===== config.mk =====
export PLATFORM = ihp-sg13g2
export DESIGN_NAME = event_drain_master_flat
export DESIGN_NICKNAME = d
export VERILOG_FILES = /design/src/rtl/event_drain_master_pkg.sv /design/src/rtl/event_drain_master_if.sv /design/src/rtl/event_drain_master.sv /design/src/flat_wrapper.sv
export SDC_FILE = /design/constraint.sdc
export NUM_CORES = 1
export LEC_CHECK = 0
export BUFFER_PORTS_ARGS = -buffer_cell sg13g2_buf_2
export CAP_MARGIN = 20
export CORE_MARGIN = 22
export CORE_UTILIZATION = 55
export CTS_CLUSTER_SIZE = 4
export DETAILED_ROUTE_END_ITERATION = 8
export GPL_TIMING_DRIVEN = 0
export HOLD_SLACK_MARGIN = 0.06
export MAX_ROUTING_LAYER = Metal4
export PLACE_DENSITY = 0.85
export REMOVE_ABC_BUFFERS = 1
export SYNTH_ARGS = -nofsm -noshare
export SYNTH_HDL_FRONTEND = slang
export SYNTH_SLANG_ARGS = --single-unit

===== constraint.sdc =====
create_clock -name clk -period 3.4 [get_ports clk]
set_clock_uncertainty 0.2 [all_clocks]
set_input_delay 0.34 -clock clk [delete_from_list [all_inputs] [get_ports clk]]
set_output_delay 0.34 -clock clk [all_outputs]
set_load 0.02 [all_outputs]

===== src/rtl/event_drain_master_pkg.sv =====
// Shared definitions for the event drain master: STATUS bit layout,
// default monitor register map and the drain FSM state encoding.
package event_drain_pkg;

    localparam int STATUS_TRIG_BIT  = 0;
    localparam int STATUS_OVF_BIT   = 1;
    localparam int STATUS_EMPTY_BIT = 2;

    localparam logic [7:0] DEF_ADDR_STATUS   = 8'h0C;
    localparam logic [7:0] DEF_ADDR_EVT_ID   = 8'h10;
    localparam logic [7:0] DEF_ADDR_EVT_TS   = 8'h14;
    localparam logic [7:0] DEF_ADDR_EVT_DATA = 8'h18;
    localparam logic [7:0] DEF_ADDR_EVT_POP  = 8'h1C;

    typedef logic [3:0] drain_state_t;

    localparam drain_state_t ST_IDLE      = 4'd0;
    localparam drain_state_t ST_POLL      = 4'd1;
    localparam drain_state_t ST_POLL_W    = 4'd2;
    localparam drain_state_t ST_GAP       = 4'd3;
    localparam drain_state_t ST_RD_ID     = 4'd4;
    localparam drain_state_t ST_RD_ID_W   = 4'd5;
    localparam drain_state_t ST_RD_TS     = 4'd6;
    localparam drain_state_t ST_RD_TS_W   = 4'd7;
    localparam drain_state_t ST_RD_DATA   = 4'd8;
    localparam drain_state_t ST_RD_DATA_W = 4'd9;
    localparam drain_state_t ST_POP       = 4'd10;
    localparam drain_state_t ST_OUT       = 4'd11;

    // States that drive a read strobe; the following state captures rdata.
    function automatic logic is_rd_state(input drain_state_t s);
        return (s == ST_POLL) || (s == ST_RD_ID) || (s == ST_RD_TS) || (s == ST_RD_DATA);
    endfunction

endpackage


===== src/rtl/event_drain_master_if.sv =====
// Bus and event-stream bundle between the drain master, the monitor's
// register port and the downstream event consumer.
interface event_drain_master_if #(
    parameter int ID_W    = 8,
    parameter int TS_W    = 32,
    parameter int PROBE_W = 32
);
    import event_drain_pkg::*;

    logic               bus_wr;
    logic               bus_rd;
    logic [7:0]         bus_addr;
    logic [31:0]        bus_wdata;
    logic [31:0]        bus_rdata;

    logic               ev_valid;
    logic               ev_ready;
    logic [ID_W-1:0]    ev_id;
    logic [TS_W-1:0]    ev_ts;
    logic [PROBE_W-1:0] ev_data;

    modport master (
        output bus_wr, bus_rd, bus_addr, bus_wdata,
        input  bus_rdata,
        output ev_valid, ev_id, ev_ts, ev_data,
        input  ev_ready
    );

    modport slave (
        input  bus_wr, bus_rd, bus_addr, bus_wdata,
        output bus_rdata,
        input  ev_valid, ev_id, ev_ts, ev_data,
        output ev_ready
    );

endinterface


===== src/rtl/event_drain_master.sv =====
// Polls the event monitor STATUS register, reads and pops each head record
// and hands it to a valid/ready stream consumer.
//
// state        | meaning
// -------------+-------------------------------------------------------
// IDLE         | waiting for en
// POLL         | read strobe to STATUS
// POLL_W       | capture STATUS, decide: fetch record / gap / idle
// GAP          | idle POLL_GAP cycles between empty polls
// RD_ID(_W)    | read strobe / capture of head event ID
// RD_TS(_W)    | read strobe / capture of head timestamp
// RD_DATA(_W)  | read strobe / capture of head probe data
// POP          | write strobe to POP register
// OUT          | record presented on the stream until ev_ready
module event_drain_master
    import event_drain_pkg::*;
#(
    parameter int         ID_W          = 8,
    parameter int         TS_W          = 32,
    parameter int         PROBE_W       = 32,
    parameter int         POLL_GAP      = 4,
    parameter logic [7:0] ADDR_STATUS   = DEF_ADDR_STATUS,
    parameter logic [7:0] ADDR_EVT_ID   = DEF_ADDR_EVT_ID,
    parameter logic [7:0] ADDR_EVT_TS   = DEF_ADDR_EVT_TS,
    parameter logic [7:0] ADDR_EVT_DATA = DEF_ADDR_EVT_DATA,
    parameter logic [7:0] ADDR_EVT_POP  = DEF_ADDR_EVT_POP
) (
    input  logic                  clk,
    input  logic                  rst,
    input  logic                  en,
    event_drain_master_if.master  drain,
    output logic                  ovf_seen,
    input  logic                  ovf_clr,
    output logic [15:0]           ev_count
);

    localparam logic [15:0] GAP_LOAD = (POLL_GAP > 0) ? 16'(POLL_GAP - 1) : 16'd0;

    drain_state_t state;
    drain_state_t state_nxt;
    logic [15:0]  gap_cnt;
    logic         status_empty;
    logic         status_ovf;
    logic         handshake;

    function automatic logic [7:0] rd_addr(input drain_state_t s);
        case (s)
            ST_POLL:    rd_addr = ADDR_STATUS;
            ST_RD_ID:   rd_addr = ADDR_EVT_ID;
            ST_RD_TS:   rd_addr = ADDR_EVT_TS;
            ST_RD_DATA: rd_addr = ADDR_EVT_DATA;
            default:    rd_addr = 8'h00;
        endcase
    endfunction

    // Address/data are forced to zero whenever no strobe is driven.
    assign drain.bus_rd    = is_rd_state(state);
    assign drain.bus_wr    = (state == ST_POP);
    assign drain.bus_addr  = (state == ST_POP) ? ADDR_EVT_POP : rd_addr(state);
    assign drain.bus_wdata = (state == ST_POP) ? 32'h0000_0001 : 32'h0000_0000;
    assign drain.ev_valid  = (state == ST_OUT);

    assign status_empty = drain.bus_rdata[STATUS_EMPTY_BIT];
    assign status_ovf   = drain.bus_rdata[STATUS_OVF_BIT];
    assign handshake    = (state == ST_OUT) && drain.ev_ready;

    always_comb begin
        state_nxt = state;
        case (state)
            ST_IDLE:      if (en) state_nxt = ST_POLL;
            ST_POLL:      state_nxt = ST_POLL_W;
            ST_POLL_W: begin
                if (!status_empty)     state_nxt = ST_RD_ID;
                else if (!en)          state_nxt = ST_IDLE;
                else if (POLL_GAP > 0) state_nxt = ST_GAP;
                else                   state_nxt = ST_POLL;
            end
            ST_GAP: begin
                if (!en)               state_nxt = ST_IDLE;
                else if (gap_cnt == 0) state_nxt = ST_POLL;
            end
            ST_RD_ID:     state_nxt = ST_RD_ID_W;
            ST_RD_ID_W:   state_nxt = ST_RD_TS;
            ST_RD_TS:     state_nxt = ST_RD_TS_W;
            ST_RD_TS_W:   state_nxt = ST_RD_DATA;
            ST_RD_DATA:   state_nxt = ST_RD_DATA_W;
            ST_RD_DATA_W: state_nxt = ST_POP;
            ST_POP:       state_nxt = ST_OUT;
            // Once a record is popped it is always delivered, whatever en does.
            ST_OUT:       if (drain.ev_ready) state_nxt = en ? ST_POLL : ST_IDLE;
            default:      state_nxt = ST_IDLE;
        endcase
    end

    always_ff @(posedge clk) begin
        if (rst) begin
            state <= ST_IDLE;
        end else begin
            state <= state_nxt;
        end
    end

    always_ff @(posedge clk) begin
        if (rst) begin
            gap_cnt <= 16'd0;
        end else if (state == ST_IDLE) begin
            gap_cnt <= 16'd0;
        end else if (state == ST_POLL_W) begin
            gap_cnt <= GAP_LOAD;
        end else if ((state == ST_GAP) && (gap_cnt != 16'd0)) begin
            gap_cnt <= gap_cnt - 16'd1;
        end
    end

    always_ff @(posedge clk) begin
        if (rst) begin
            drain.ev_id   <= '0;
            drain.ev_ts   <= '0;
            drain.ev_data <= '0;
        end else begin
            case (state)
                ST_RD_ID_W:   drain.ev_id   <= drain.bus_rdata[ID_W-1:0];
                ST_RD_TS_W:   drain.ev_ts   <= drain.bus_rdata[TS_W-1:0];
                ST_RD_DATA_W: drain.ev_data <= drain.bus_rdata[PROBE_W-1:0];
                default: ;
            endcase
        end
    end

    // A fresh overflow observation beats a simultaneous clear.
    always_ff @(posedge clk) begin
        if (rst) begin
            ovf_seen <= 1'b0;
        end else if ((state == ST_POLL_W) && status_ovf) begin
            ovf_seen <= 1'b1;
        end else if (ovf_clr) begin
            ovf_seen <= 1'b0;
        end
    end

    always_ff @(posedge clk) begin
        if (rst) begin
            ev_count <= 16'd0;
        end else if (handshake) begin
            ev_count <= ev_count + 16'd1;
        end
    end

    a_one_strobe: assert property (@(posedge clk) disable iff (rst)
        !(drain.bus_wr && drain.bus_rd));

    a_single_cycle_strobe: assert property (@(posedge clk) disable iff (rst)
        (drain.bus_wr || drain.bus_rd) |=> !(drain.bus_wr || drain.bus_rd));

endmodule


===== src/flat_wrapper.sv =====
// flat-port wrapper written by rule: the top's interface ports become plain ports
module event_drain_master_flat import event_drain_pkg::*;
#(
    parameter int         ID_W          = 8,
    parameter int         TS_W          = 32,
    parameter int         PROBE_W       = 32,
    parameter int         POLL_GAP      = 4,
    parameter logic [7:0] ADDR_STATUS   = DEF_ADDR_STATUS,
    parameter logic [7:0] ADDR_EVT_ID   = DEF_ADDR_EVT_ID,
    parameter logic [7:0] ADDR_EVT_TS   = DEF_ADDR_EVT_TS,
    parameter logic [7:0] ADDR_EVT_DATA = DEF_ADDR_EVT_DATA,
    parameter logic [7:0] ADDR_EVT_POP  = DEF_ADDR_EVT_POP
)
  (clk, rst, en, ovf_seen, ovf_clr, ev_count, drain_bus_wr, drain_bus_rd, drain_bus_addr, drain_bus_wdata, drain_bus_rdata, drain_ev_valid, drain_ev_id, drain_ev_ts, drain_ev_data, drain_ev_ready);
  event_drain_master_if #(.ID_W(ID_W), .TS_W(TS_W), .PROBE_W(PROBE_W)) drain_i ();
  input  logic clk;
  input  logic rst;
  input  logic en;
  output logic ovf_seen;
  input  logic ovf_clr;
  output logic [15:0] ev_count;
  output wire logic [$bits(drain_i.bus_wr)-1:0] drain_bus_wr;
  output wire logic [$bits(drain_i.bus_rd)-1:0] drain_bus_rd;
  output wire logic [$bits(drain_i.bus_addr)-1:0] drain_bus_addr;
  output wire logic [$bits(drain_i.bus_wdata)-1:0] drain_bus_wdata;
  input wire logic [$bits(drain_i.bus_rdata)-1:0] drain_bus_rdata;
  output wire logic [$bits(drain_i.ev_valid)-1:0] drain_ev_valid;
  output wire logic [$bits(drain_i.ev_id)-1:0] drain_ev_id;
  output wire logic [$bits(drain_i.ev_ts)-1:0] drain_ev_ts;
  output wire logic [$bits(drain_i.ev_data)-1:0] drain_ev_data;
  input wire logic [$bits(drain_i.ev_ready)-1:0] drain_ev_ready;
  assign drain_bus_wr = drain_i.bus_wr;
  assign drain_bus_rd = drain_i.bus_rd;
  assign drain_bus_addr = drain_i.bus_addr;
  assign drain_bus_wdata = drain_i.bus_wdata;
  assign drain_i.bus_rdata = drain_bus_rdata;
  assign drain_ev_valid = drain_i.ev_valid;
  assign drain_ev_id = drain_i.ev_id;
  assign drain_ev_ts = drain_i.ev_ts;
  assign drain_ev_data = drain_i.ev_data;
  assign drain_i.ev_ready = drain_ev_ready;
  event_drain_master #(.ID_W(ID_W), .TS_W(TS_W), .PROBE_W(PROBE_W), .POLL_GAP(POLL_GAP), .ADDR_STATUS(ADDR_STATUS), .ADDR_EVT_ID(ADDR_EVT_ID), .ADDR_EVT_TS(ADDR_EVT_TS), .ADDR_EVT_DATA(ADDR_EVT_DATA), .ADDR_EVT_POP(ADDR_EVT_POP)) u_core (.clk(clk), .rst(rst), .en(en), .drain(drain_i), .ovf_seen(ovf_seen), .ovf_clr(ovf_clr), .ev_count(ev_count));
endmodule

Word level (Yosys, flattened, before mapping)
Index checks and enable logic that the tools add are counted.

Register bits after elaboration: 109. Bits of input ports: 37.

Add/subtract/negate cells: 2. Eq/ne operators: 14. Mux-type cells: 15. Reduce and logical (&&, ||, !) cells: 14.

Operator list (number): $pmux W4 S12 (1); $mux W4 (5); $pmux W5 S4 (1); $add A16 B1 Y16 const B (1); $eq A4 B3 Y1 const B (4); $eq A4 B4 Y1 const B (4); $logic_not A16 Y1 (1); $reduce_bool A16 Y1 (1); $sub A16 B1 Y16 const B (1); $eq A4 B2 Y1 const B (2); $mux W2 (3); $mux W5 (1); $eq A4 B1 Y1 const B (1); $logic_not A4 Y1 (1); $mux W1 (4); $reduce_bool A2 Y1 (2); $logic_and A1 B1 Y1 (3); $logic_or A1 B1 Y1 (3); $ne A3 B2 Y1 const B (1); $reduce_and A3 Y1 (1); $reduce_or A3 Y1 (1); $ne A2 B1 Y1 const B (1); $ne A2 B2 Y1 const B (1); $reduce_or A2 Y1 (1).

Logic depth before layout (Yosys ltp)
Gate-level depths: netlist (run 1).

Word-level depth: 4. Mapped depth: 8.

Worst setup path after synthesis (run 1)
Ideal clock, no wire load.

Path kind: flip-flop to output port. Start: register u_core.state[3]. End: output drain_bus_addr[2]. Arrival time: 879 ps. Data required time: 2860 ps. Setup slack: 1981 ps. Stages on the path, launching flop included: 6. Path buffers: 2. Cells stage by stage: dfrbpq_1 > buf_4 > buf_1 > nand2_1 > nor2_1 > or2_1.

Elaborated cells on any way between the ends: 7. Those cells by class: eq/ne: 5; mux: 2.

RTL lines: start, declared (RTL line event_drain_master.sv:39) `drain_state_t state;`; start signal, assigned (RTL line event_drain_master.sv:99) `state <= state_nxt;`; $eq A4 B4 Y1; net drain_bus_wr (RTL line flat_wrapper.sv:22) `output wire logic [$bits(drain_i.bus_wr)-1:0] drain_bus_wr;`; $mux W5 (RTL line event_drain_master.sv:59) `assign drain.bus_addr = (state == ST_POP) ? ADDR_EVT_POP : rd_addr(state);`; end, declared (RTL line flat_wrapper.sv:24) `output wire logic [$bits(drain_i.bus_addr)-1:0] drain_bus_addr;`.

The timed path passes the listed nets, and every way through them passes these cells.

Worst setup path in the final report (run 1)
Start: register u_core.state[1]. End: register u_core.drain.ev_ts[14] (netlist name).

Word-level cells in the longest chain between the ends: 1.

RTL lines: $eq A4 B3 Y1 (RTL line event_drain_master.sv:121) `case (state)`.

Every way passes these cells. A chain may end at the register's enable or synchronous reset.

==> results of run 1 <==
==> power breakdown <==
part	internal, mW	total [mW]	switching, mW
clock	0.358	0.656	0.298
combinational	0.128	0.362	0.235
sequential	1.78	1.79	0.0127
total	2.26	2.81	0.545
==> kinds of logic (layout without fill, tap and decap cells) <==
group	Yosys count	after routing	synth area share
buffers and inverters	87	247	0.0753
XOR/XNOR	18	18	0.0273
multiplexers	2	2	0.00379
flip-flops	109	109	0.557
AND/OR/NAND/NOR	256	256	0.216
AO/OA/AOI/OAI	125	125	0.119
other	2	145	0.00151
==> cell usage in the layout, fill, tap and decap left out, drive strengths merged, types with 3 or more instances in the layout <==
cell / n
nand2: 157
nor2: 31
buf: 202
nor3: 12
a21oi: 98
nor4: 5
xnor2: 6
or2: 7
xor2: 12
dfrbpq: 109
o21ai: 24
tielo: 36
tiehi: 109
nand4: 5
or3: 3
nand2b: 4
nand3: 14
nor2b: 9
inv: 11
dlygate4sd3: 34
and2: 6
==> final timing paths <==
path	startpoint	end	slack, ns	cells after the start
worst min register to register	u_core.gap_cnt[15]$_SDFFE_PP0P_	u_core.gap_cnt[15]$_SDFFE_PP0P_	0.08	2
worst max-delay path	u_core.state[1]$_SDFFE_PP0P_	u_core.drain.ev_ts[14]$_SDFFE_PP0P_	1.30	9
worst min-delay path	u_core.gap_cnt[15]$_SDFFE_PP0P_	u_core.gap_cnt[15]$_SDFFE_PP0P_	0.08	2
worst max register to register	u_core.state[1]$_SDFFE_PP0P_	u_core.drain.ev_ts[14]$_SDFFE_PP0P_	1.30	9
==> repair_timing <==
action / 4_1_cts / 5_1_grt
setup endpoints to repair: 0 / 0
endpoints found under the hold margin: 74 / 0
hold buffers: 34 / 0
==> through the flow <==
step                       util  worst slack [ns]
after floorplan               -              1.69
after CTS                 0.739              1.35
after global routing      0.739              1.19
final                     0.739              1.30
after detailed placement  0.682              1.37
after global placement    0.659             0.875
==> synthesized netlist by cell type (all sizes together) <==
master  number
a21o         2
a21oi       98
a22oi        1
and2         6
and3         1
buf         79
dfrbpq     109
inv          8
mux2         2
nand2      157
nand2b       4
nand3       14
nand3b       1
nand4        5
nor2        31
nor2b        9
nor3        12
nor4         5
o21ai       24
or2          7
or3          3
or4          1
tiehi        1
tielo        1
xnor2        6
xor2        12
==> worst max-delay path: stages, from the launching register on <==
cell and delay, ns:
dfrbpq_1 0.22, buf_1 0.17, buf_1 0.18, and2_1 0.19, and3_1 0.20, buf_1 0.17
buf_1 0.21, buf_1 0.23, nand2_1 0.10, a21oi_1 0.10
==> flip-flops by register name, indices dropped and copies added, names as in the netlist <==
signal / count
u_core.gap_cnt: 16
u_core.ev_count: 16
u_core.ovf_seen: 1
u_core.state: 4
u_core.drain.ev_data: 32
u_core.drain.ev_ts: 32
u_core.drain.ev_id: 8
==> cell type report <==
| class | instances | area share |
|---|---|---|
| inverter | 8 | 0.00349 |
| clock inverter | 3 | 0.00131 |
| multi-input combinational | 401 | 0.281 |
| tie | 145 | 0.0842 |
| clock buffer | 17 | 0.0314 |
| timing repair buffer | 219 | 0.171 |
| sequential | 109 | 0.427 |
==> routing by layer <==
layer | up-vias | GRT usage | wire (µm)
Metal4 | 0 | 0.00633 | 1560
Metal3 | 205 | 0.138 | 9190
Metal2 | 2297 | 0.291 | 13000
Metal1 | 2472 | - | -
Metal5 | - | - | 0
==> impl_metrics.py, run 1 <==
metrics = {
    "global_route": {
        "grt_usage": 0.144,
        "antenna_found_initial": 0,
        "grt_pass1_vias": 4946,
        "grt_pass1_wl_mm": 36.2,
        "grt_overflow": 0,
        "grt_max_degree": 17,
    },
    "setup_path": {
        "critPathCaptureType": "register",
        "crit_fanout": 8,
        "worstPathRequired_ns": 3.40,
        "setup.worst_path.class": "register to register",
        "worstPathArrival_ns": 2.10,
        "start_kind": "register",
    },
    "power_and_ir_drop": {
        "power.total_mw": 2.81,
        "peakVddDrop_mv": 5.58,
        "leakagePower_nw": 346,
        "p_per_area_nw_per_um2": 225,
    },
    "floorplan": {
        "dieArea_um2": 31000,
        "top_level_ports": 169,
        "die_w_um": 176,
        "initial_core_util": 0.567,
        "num_rows": 34,
        "die_height_um": 176,
        "taps": 0,
        "core_area_um2": 16900,
    },
    "layout": {
        "area_growth_pct": 30.3,
        "seq_area_um2": 5340,
        "drive_gt1_frac": 0.174,
        "final-instance-count-excl-fill": 902,
        "final_area_um2": 12500,
        "multiInputGateArea_um2": 3510,
        "nFillCells": 755,
        "num-nets-final": 938,
        "antennaDiodeCount": 0,
    },
    "clock_tree": {
        "htree_levels": 4,
        "clockBufferDepth": 2,
        "cts_tree": "built",
        "clk_latency_ns": 0.33,
        "path_clk_slew_ns": 0.04,
        "cts.sinks": 109,
        "cts_buffers": 17,
        "cts_resized": 0,
        "cts_setup_buffers": 0,
        "root_buffer": "buf_4",
    },
    "placed_design": {
        "dpl_cell_area_um2": 11500,
        "placed_cells": 848,
        "dp_hpwl_mm": 18.4,
        "io_buffer_count": 132,
        "gp_congestion": 0.718,
    },
    "logic_synthesis": {
        "syn-cell-area_um2": 9590,
        "synth_seq_cells": 109,
        "synth_top_area_share": 0.557,
        "synth.distinct_cells": 33,
        "synth_cells": 599,
        "ys_top_cells_by_area": "dfrbpq_1, nand2_1, a21oi_1",
        "synth_area_per_cell_um2": 16.0,
        "synth_top_cell_by_area": "dfrbpq_1",
        "seq_area_frac_synth": 0.557,
        "ys_warn_count": 1,
    },
    "sta": {
        "worst_slew_pin_slew_ns": 0.337,
        "min_period_over_period": 0.617,
        "max_freq_ghz": 0.477,
        "setup_tns_ns": 0,
        "setup_violations": 0,
        "hold_ws_ns": 0.0786,
        "rsz0062_at_grt": "false",
        "drv_fanout": 1,
        "min_period_ns": 2.10,
        "slew_viol_final": 0,
        "hold_viol_final": 0,
        "max-slew-margin-rel": 0.866,
    },
    "detailed_routing": {
        "num_vias": 4974,
        "post_drt_wl_per_cell_um": 26.3,
        "first_pass_iters": 4,
        "detail-route-antenna-nets": 0,
        "viasPerCell": 5.51,
        "drt_wl_total_mm": 23.7,
        "drt_iter0_drc": 373,
        "drc": 0,
    },
    "run_status": {
        "status": "finished, violations left",
        "violations": "max-fanout violations",
    },
    "job": {
        "maxCapViolCount": 0,
    },
    "hold_path": {
        "min_path_type": "register to register",
    },
}
(Power assumes the default switching activity.)
==> run 2, diff against run 1 <==
- CORE_UTILIZATION: 55 -> 48
- PLACE_DENSITY: 0.85 -> 0.79
- clock period: 3.4 -> 1.8 ns (I/O delays scaled with it)
==> impl_metrics.py, run 2 (synthesis gave the netlist of run 1 again) <==
metrics = {
    "clock_tree": {
        "path_clk_slew_ns": 0.03,
        "clockBufferDepth": 2,
        "htree_levels": 4,
        "root_buffer": "buf_8",
        "cts_tree": "built",
        "cts_buffers": 17,
        "clk_latency_ns": 0.29,
        "cts.sinks": 109,
    },
    "setup_path": {
        "r2r_slack_ns": 0.11,
        "start_kind": "register",
        "critPathCaptureType": "register",
        "crit_fanout": 8,
        "r2r-end": "u_core.ev_count[10]$_SDFFE_PP0P_",
        "worstPathRequired_ns": 1.78,
        "ff2ff_path_depth": 8,
        "worstPathArrival_ns": 1.66,
        "setup.worst_path.class": "register to register",
        "r2r_start": "u_core.state[1]$_SDFFE_PP0P_",
    },
    "sta": {
        "slew_viol_final": 0,
        "hold_ws_ns": 0.0870,
        "worst_slew_pin_slew_ns": 0.302,
        "setup_tns_ns": 0,
        "max_freq_ghz": 0.593,
        "min_period_ns": 1.69,
        "max-slew-margin-rel": 0.879,
        "setup_violations": 0,
        "fin_ws_ns": 0.113,
        "drv_fanout": 1,
        "hold_viol_final": 0,
        "min_period_over_period": 0.937,
    },
    "power_and_ir_drop": {
        "leakagePower_nw": 498,
        "p_per_area_nw_per_um2": 471,
        "peakVddDrop_mv": 5.78,
        "power.total_mw": 6.08,
    },
    "floorplan": {
        "initial_core_util": 0.486,
        "dieArea_um2": 34300,
        "taps": 0,
        "core_area_um2": 19700,
        "die_height_um": 185,
        "num_rows": 37,
        "die_w_um": 185,
        "top_level_ports": 169,
    },
    "layout": {
        "reg_top3": "u_core.drain.ev_data: 32 flops, u_core.drain.ev_ts: 32 flops",
        "fin_util": 0.654,
        "layout_common_cells": "nand2_1, buf_2, dfrbpq_1, tiehi, a21oi_1",
        "final-instance-count-excl-fill": 904,
        "final_area_um2": 12900,
        "area_growth_pct": 34.7,
        "num-nets-final": 940,
        "drive_gt1_frac": 0.190,
        "final_common_cell": "nand2_1",
        "antennaDiodeCount": 0,
    },
    "hold_path": {
        "min_from": "u_core.gap_cnt[15]$_SDFFE_PP0P_",
        "hold_end": "u_core.gap_cnt[15]$_SDFFE_PP0P_",
        "hold_depth": 2,
        "min_path_type": "register to register",
    },
    "placed_design": {
        "post-place-ws_ns": -0.164,
        "dpl_cell_area_um2": 11500,
        "placed_cells": 846,
        "gp_congestion": 0.677,
        "dp_hpwl_mm": 17.5,
        "io_buffer_count": 132,
    },
    "global_route": {
        "grt_pass1_wl_mm": 34.0,
        "grt_max_degree": 17,
        "grt_pass1_vias": 4842,
        "antenna_found_initial": 0,
        "grt_usage": 0.122,
        "grt_overflow": 0,
    },
    "job": {
        "maxCapViolCount": 0,
    },
    "detailed_routing": {
        "num_vias": 4666,
        "drc": 0,
        "drt_iter0_drc": 263,
        "viasPerCell": 5.16,
        "detail-route-antenna-nets": 0,
        "first_pass_iters": 4,
        "drt_wl_total_mm": 22.1,
        "post_drt_wl_per_cell_um": 24.4,
    },
    "run_status": {
        "violations": "max-fanout violations",
        "status": "finished, violations left",
    },
}
-- run 2: cell types whose count changed in the layout (fill, tap and decap cells not counted), sizes merged --
cell / delta
dlygate4sd3: +2
-- run 2: cell type report --
cell class              count  area (µm²)
multi-input cells         401        3510
fillers                  1019        6820
clock buffers              17         749
repair buffers            221        2200
tie cells                 145        1050
clock inverters             3        16.3
inverters                   8        43.5
flip-flops and latches    109        5340
-- run 2: repair_timing --
item                                    CTS  global route
resized for setup                         7             9
endpoints found under the setup margin   25            42
hold buffers                             36             0
pin swaps                                 1             2
setup buffers                             1             1
endpoints found under the hold margin    79             0
-- run 2: layer usage --
layer | routed length [µm] | share of wire | global-route usage | vias up
Metal2 | 12600 | 0.57 | 0.238 | 2107
Metal3 | 8950 | 0.41 | 0.125 | 83
Metal5 | 0 | 0 | - | -
Metal1 | - | - | - | 2476
Metal4 | 590 | 0.027 | 0.00333 | 0
-- run 2: worst max path at each step --
stage	startpoint	to	slack, ns	cells past startpoint
2_1_floorplan	u_core.state[1]$_SDFFE_PP0P_	u_core.drain.ev_ts[0]$_SDFFE_PP0P_	0.09	4
6_report	u_core.state[1]$_SDFFE_PP0P_	u_core.ev_count[10]$_SDFFE_PP0P_	0.11	8
4_1_cts	u_core.state[3]$_SDFFE_PP0P_	u_core.ev_count[10]$_SDFFE_PP0P_	0.008	8
5_1_grt	u_core.state[3]$_SDFFE_PP0P_	u_core.ev_count[10]$_SDFFE_PP0P_	-0.01	8
3_5_place_dp	u_core.state[1]$_SDFFE_PP0P_	u_core.ev_count[10]$_SDFFE_PP0P_	-0.16	8
3_3_place_gp	u_core.state[1]$_SDFFE_PP0P_	u_core.drain.ev_ts[23]$_SDFFE_PP0P_	-0.78	4
-- run 2: critical path, stage by stage, from the launching register on --
cell and delay (ns):
dfrbpq_1 0.22, buf_1 0.15, buf_2 0.15, nand3b_1 0.14, nor3_2 0.15, buf_4 0.15
nor2b_2 0.14, nand3_1 0.12, mux2_1 0.15
-- run 2: report_power, final --
group	internal (mW)	switching, mW	total [mW]
clock network	1.33	0.677	2.01
registers	3.36	0.0251	3.39
logic	0.251	0.431	0.682
==> run 3, diff against run 2 <==
- CORE_UTILIZATION: 48 -> 55
- PLACE_DENSITY: 0.79 -> 0.85
- clock period: 1.8 -> 2.2 ns (I/O delays scaled with it)
==> impl_metrics.py, run 3 (synthesis gave the netlist of run 1 again) <==
metrics = {
    "layout": {
        "area_growth_pct": 30.8,
        "multiInputGateArea_um2": 3510,
        "layout_common_cells": "nand2_1, buf_2, dfrbpq_1, tiehi, a21oi_1",
        "antennaDiodeCount": 0,
        "final-instance-count-excl-fill": 905,
        "nFillCells": 751,
        "seq_area_um2": 5340,
        "reg_top3": "u_core.drain.ev_data: 32 flops, u_core.drain.ev_ts: 32 flops",
        "drive_gt1_frac": 0.175,
        "num-nets-final": 941,
        "final_common_cell": "nand2_1",
    },
    "sta": {
        "rsz0062_at_grt": "false",
        "hold_viol_final": 0,
        "fin_ws_ns": 0.166,
        "drv_fanout": 1,
        "worst_slew_pin_slew_ns": 0.337,
        "slew_viol_final": 0,
        "min_period_ns": 2.03,
        "max_freq_ghz": 0.492,
        "min_period_over_period": 0.924,
        "setup_violations": 0,
        "max-slew-margin-rel": 0.866,
    },
    "floorplan": {
        "core_area_um2": 16900,
        "initial_core_util": 0.567,
        "dieArea_um2": 31000,
        "taps": 0,
        "die_height_um": 176,
        "num_rows": 34,
        "die_w_um": 176,
        "top_level_ports": 169,
    },
    "setup_path": {
        "r2r_slack_ns": 0.17,
        "r2r-end": "u_core.drain.ev_data[1]$_SDFFE_PP0P_",
        "worstPathRequired_ns": 2.22,
        "setup.worst_path.class": "register to register",
        "start_kind": "register",
        "critPathSlowestCell": "dlygate4sd3_1",
        "worstPathArrival_ns": 2.05,
        "critical_path.most_common_cell": "buf_1",
        "r2r_start": "u_core.state[2]$_SDFFE_PP0P_",
        "critPathCaptureType": "register",
        "crit_chain": "buf_1 > buf_1 > nor2_1 > nand3_1 > buf_1 > nand2_1 > a21oi_1 > dlygate4sd3_1",
        "crit_fanout": 8,
        "ff2ff_path_depth": 8,
        "slowest_delay_ns": 0.39,
    },
    "clock_tree": {
        "cts.sinks": 109,
        "cts_setup_buffers": 0,
        "clockBufferDepth": 2,
        "root_buffer": "buf_4",
        "clk_latency_ns": 0.33,
        "cts_tree": "built",
        "htree_levels": 4,
        "path_clk_slew_ns": 0.04,
        "cts_buffers": 17,
    },
    "global_route": {
        "grtUsagemetal2": 0.292,
        "grt_usage": 0.145,
        "grt_pass1_wl_mm": 36.3,
        "grtUsagemetal3": 0.137,
        "grt_overflow": 0,
        "use_metal4": 0.00633,
        "antenna_found_initial": 0,
        "grt_max_degree": 17,
        "top_usage_layer": "Metal2",
        "grt_pass1_vias": 4949,
    },
    "run_status": {
        "violations": "max-fanout violations",
        "status": "finished, violations left",
    },
    "power_and_ir_drop": {
        "p_clk_frac": 0.233,
        "peakVddDrop_mv": 8.62,
        "p_per_area_nw_per_um2": 346,
        "switching_share": 0.194,
        "leakagePower_nw": 344,
        "switchingPower_uw": 840,
        "comb_power_share": 0.130,
        "seqPwrFrac": 0.637,
        "p_int_mw": 3.50,
    },
    "placed_design": {
        "placed_cells": 848,
        "io_buffer_count": 132,
        "gp_congestion": 0.718,
        "dp_hpwl_mm": 18.4,
        "post-place-ws_ns": 0.166,
    },
    "detailed_routing": {
        "metal4_length_mm": 1.61,
        "metal2Wirelength_mm": 13.0,
        "drc": 0,
        "first_pass_iters": 5,
        "drt_wl_total_mm": 23.7,
        "viasPerCell": 5.52,
        "detail-route-antenna-nets": 0,
        "num_vias": 4997,
        "wl_metal3_mm": 9.09,
        "drt_iter0_drc": 340,
        "post_drt_wl_per_cell_um": 26.2,
    },
    "hold_path": {
        "min_path_type": "register to register",
        "hold_depth": 2,
        "hold_end": "u_core.gap_cnt[15]$_SDFFE_PP0P_",
        "min_from": "u_core.gap_cnt[15]$_SDFFE_PP0P_",
    },
    "job": {
        "maxCapViolCount": 0,
    },
}
==> run 3: timing repair <==
item | in CTS | in global routing
hold buffers | 37 | 0
gates resized for setup | 0 | 1
endpoints found under the hold margin | 79 | 0
setup endpoints to repair | 0 | 1
==> run 3: power groups by stage <==
stage               Combinational (mW)  Clock, mW  Sequential, mW
floorplan                        0.258          0            2.84
global placement                 0.391          0            2.84
detailed placement               0.494          0            2.79
CTS                              0.541       1.04            2.76
global route                     0.614       1.10            2.76
finish                           0.563       1.01            2.76
==> run 3: per-layer routing <==
| metal | vias to the layer above | share of wire |
|---|---|---|
| Metal5 | - | 0 |
| Metal4 | 0 | 0.068 |
| Metal3 | 229 | 0.38 |
| Metal2 | 2292 | 0.55 |
| Metal1 | 2476 | - |
==> run 3: how the worst max path moves through the flow <==
stage / from / cells after the start / endpoint
global route: u_core.state[1]$_SDFFE_PP0P_ / 8 / u_core.ev_count[10]$_SDFFE_PP0P_
finish: u_core.state[2]$_SDFFE_PP0P_ / 8 / u_core.drain.ev_data[1]$_SDFFE_PP0P_
detailed placement: u_core.state[1]$_SDFFE_PP0P_ / 9 / u_core.drain.ev_ts[31]$_SDFFE_PP0P_
CTS: u_core.state[1]$_SDFFE_PP0P_ / 9 / u_core.drain.ev_ts[31]$_SDFFE_PP0P_
global placement: u_core.state[1]$_SDFFE_PP0P_ / 4 / u_core.drain.ev_ts[19]$_SDFFE_PP0P_
floorplan: u_core.state[1]$_SDFFE_PP0P_ / 4 / u_core.drain.ev_ts[0]$_SDFFE_PP0P_
==> run 3: critical path: cells and delay by family (launching register included) <==
kind / cells / cell delay, ns
buf+inv: 4 / 0.93
simple gates: 3 / 0.53
flops: 1 / 0.18
compound gates: 1 / 0.07
==> run 3: through the flow <==
stage	hold slack, ns	power, mW	TNS, ns	utilization	cell area [µm²]
finish	0.0791	4.34	0	0.742	12500
global route	0.0880	4.47	0	0.742	12500
CTS	0.0802	4.34	0	0.742	12500
floorplan	0.0554	3.09	0	-	9950
detailed placement	0.0677	3.29	0	0.682	11500
global placement	0.0669	3.23	-19.16	0.659	11100
==> run 3: area by class of cell <==
cell class	instances	share of cell area
flip-flops and latches	109	0.426
tie cells	145	0.0839
repair buffers	222	0.174
inverters	8	0.00347
clock inverters	3	0.00130
clock buffers	17	0.0312
multi-input cells	401	0.280
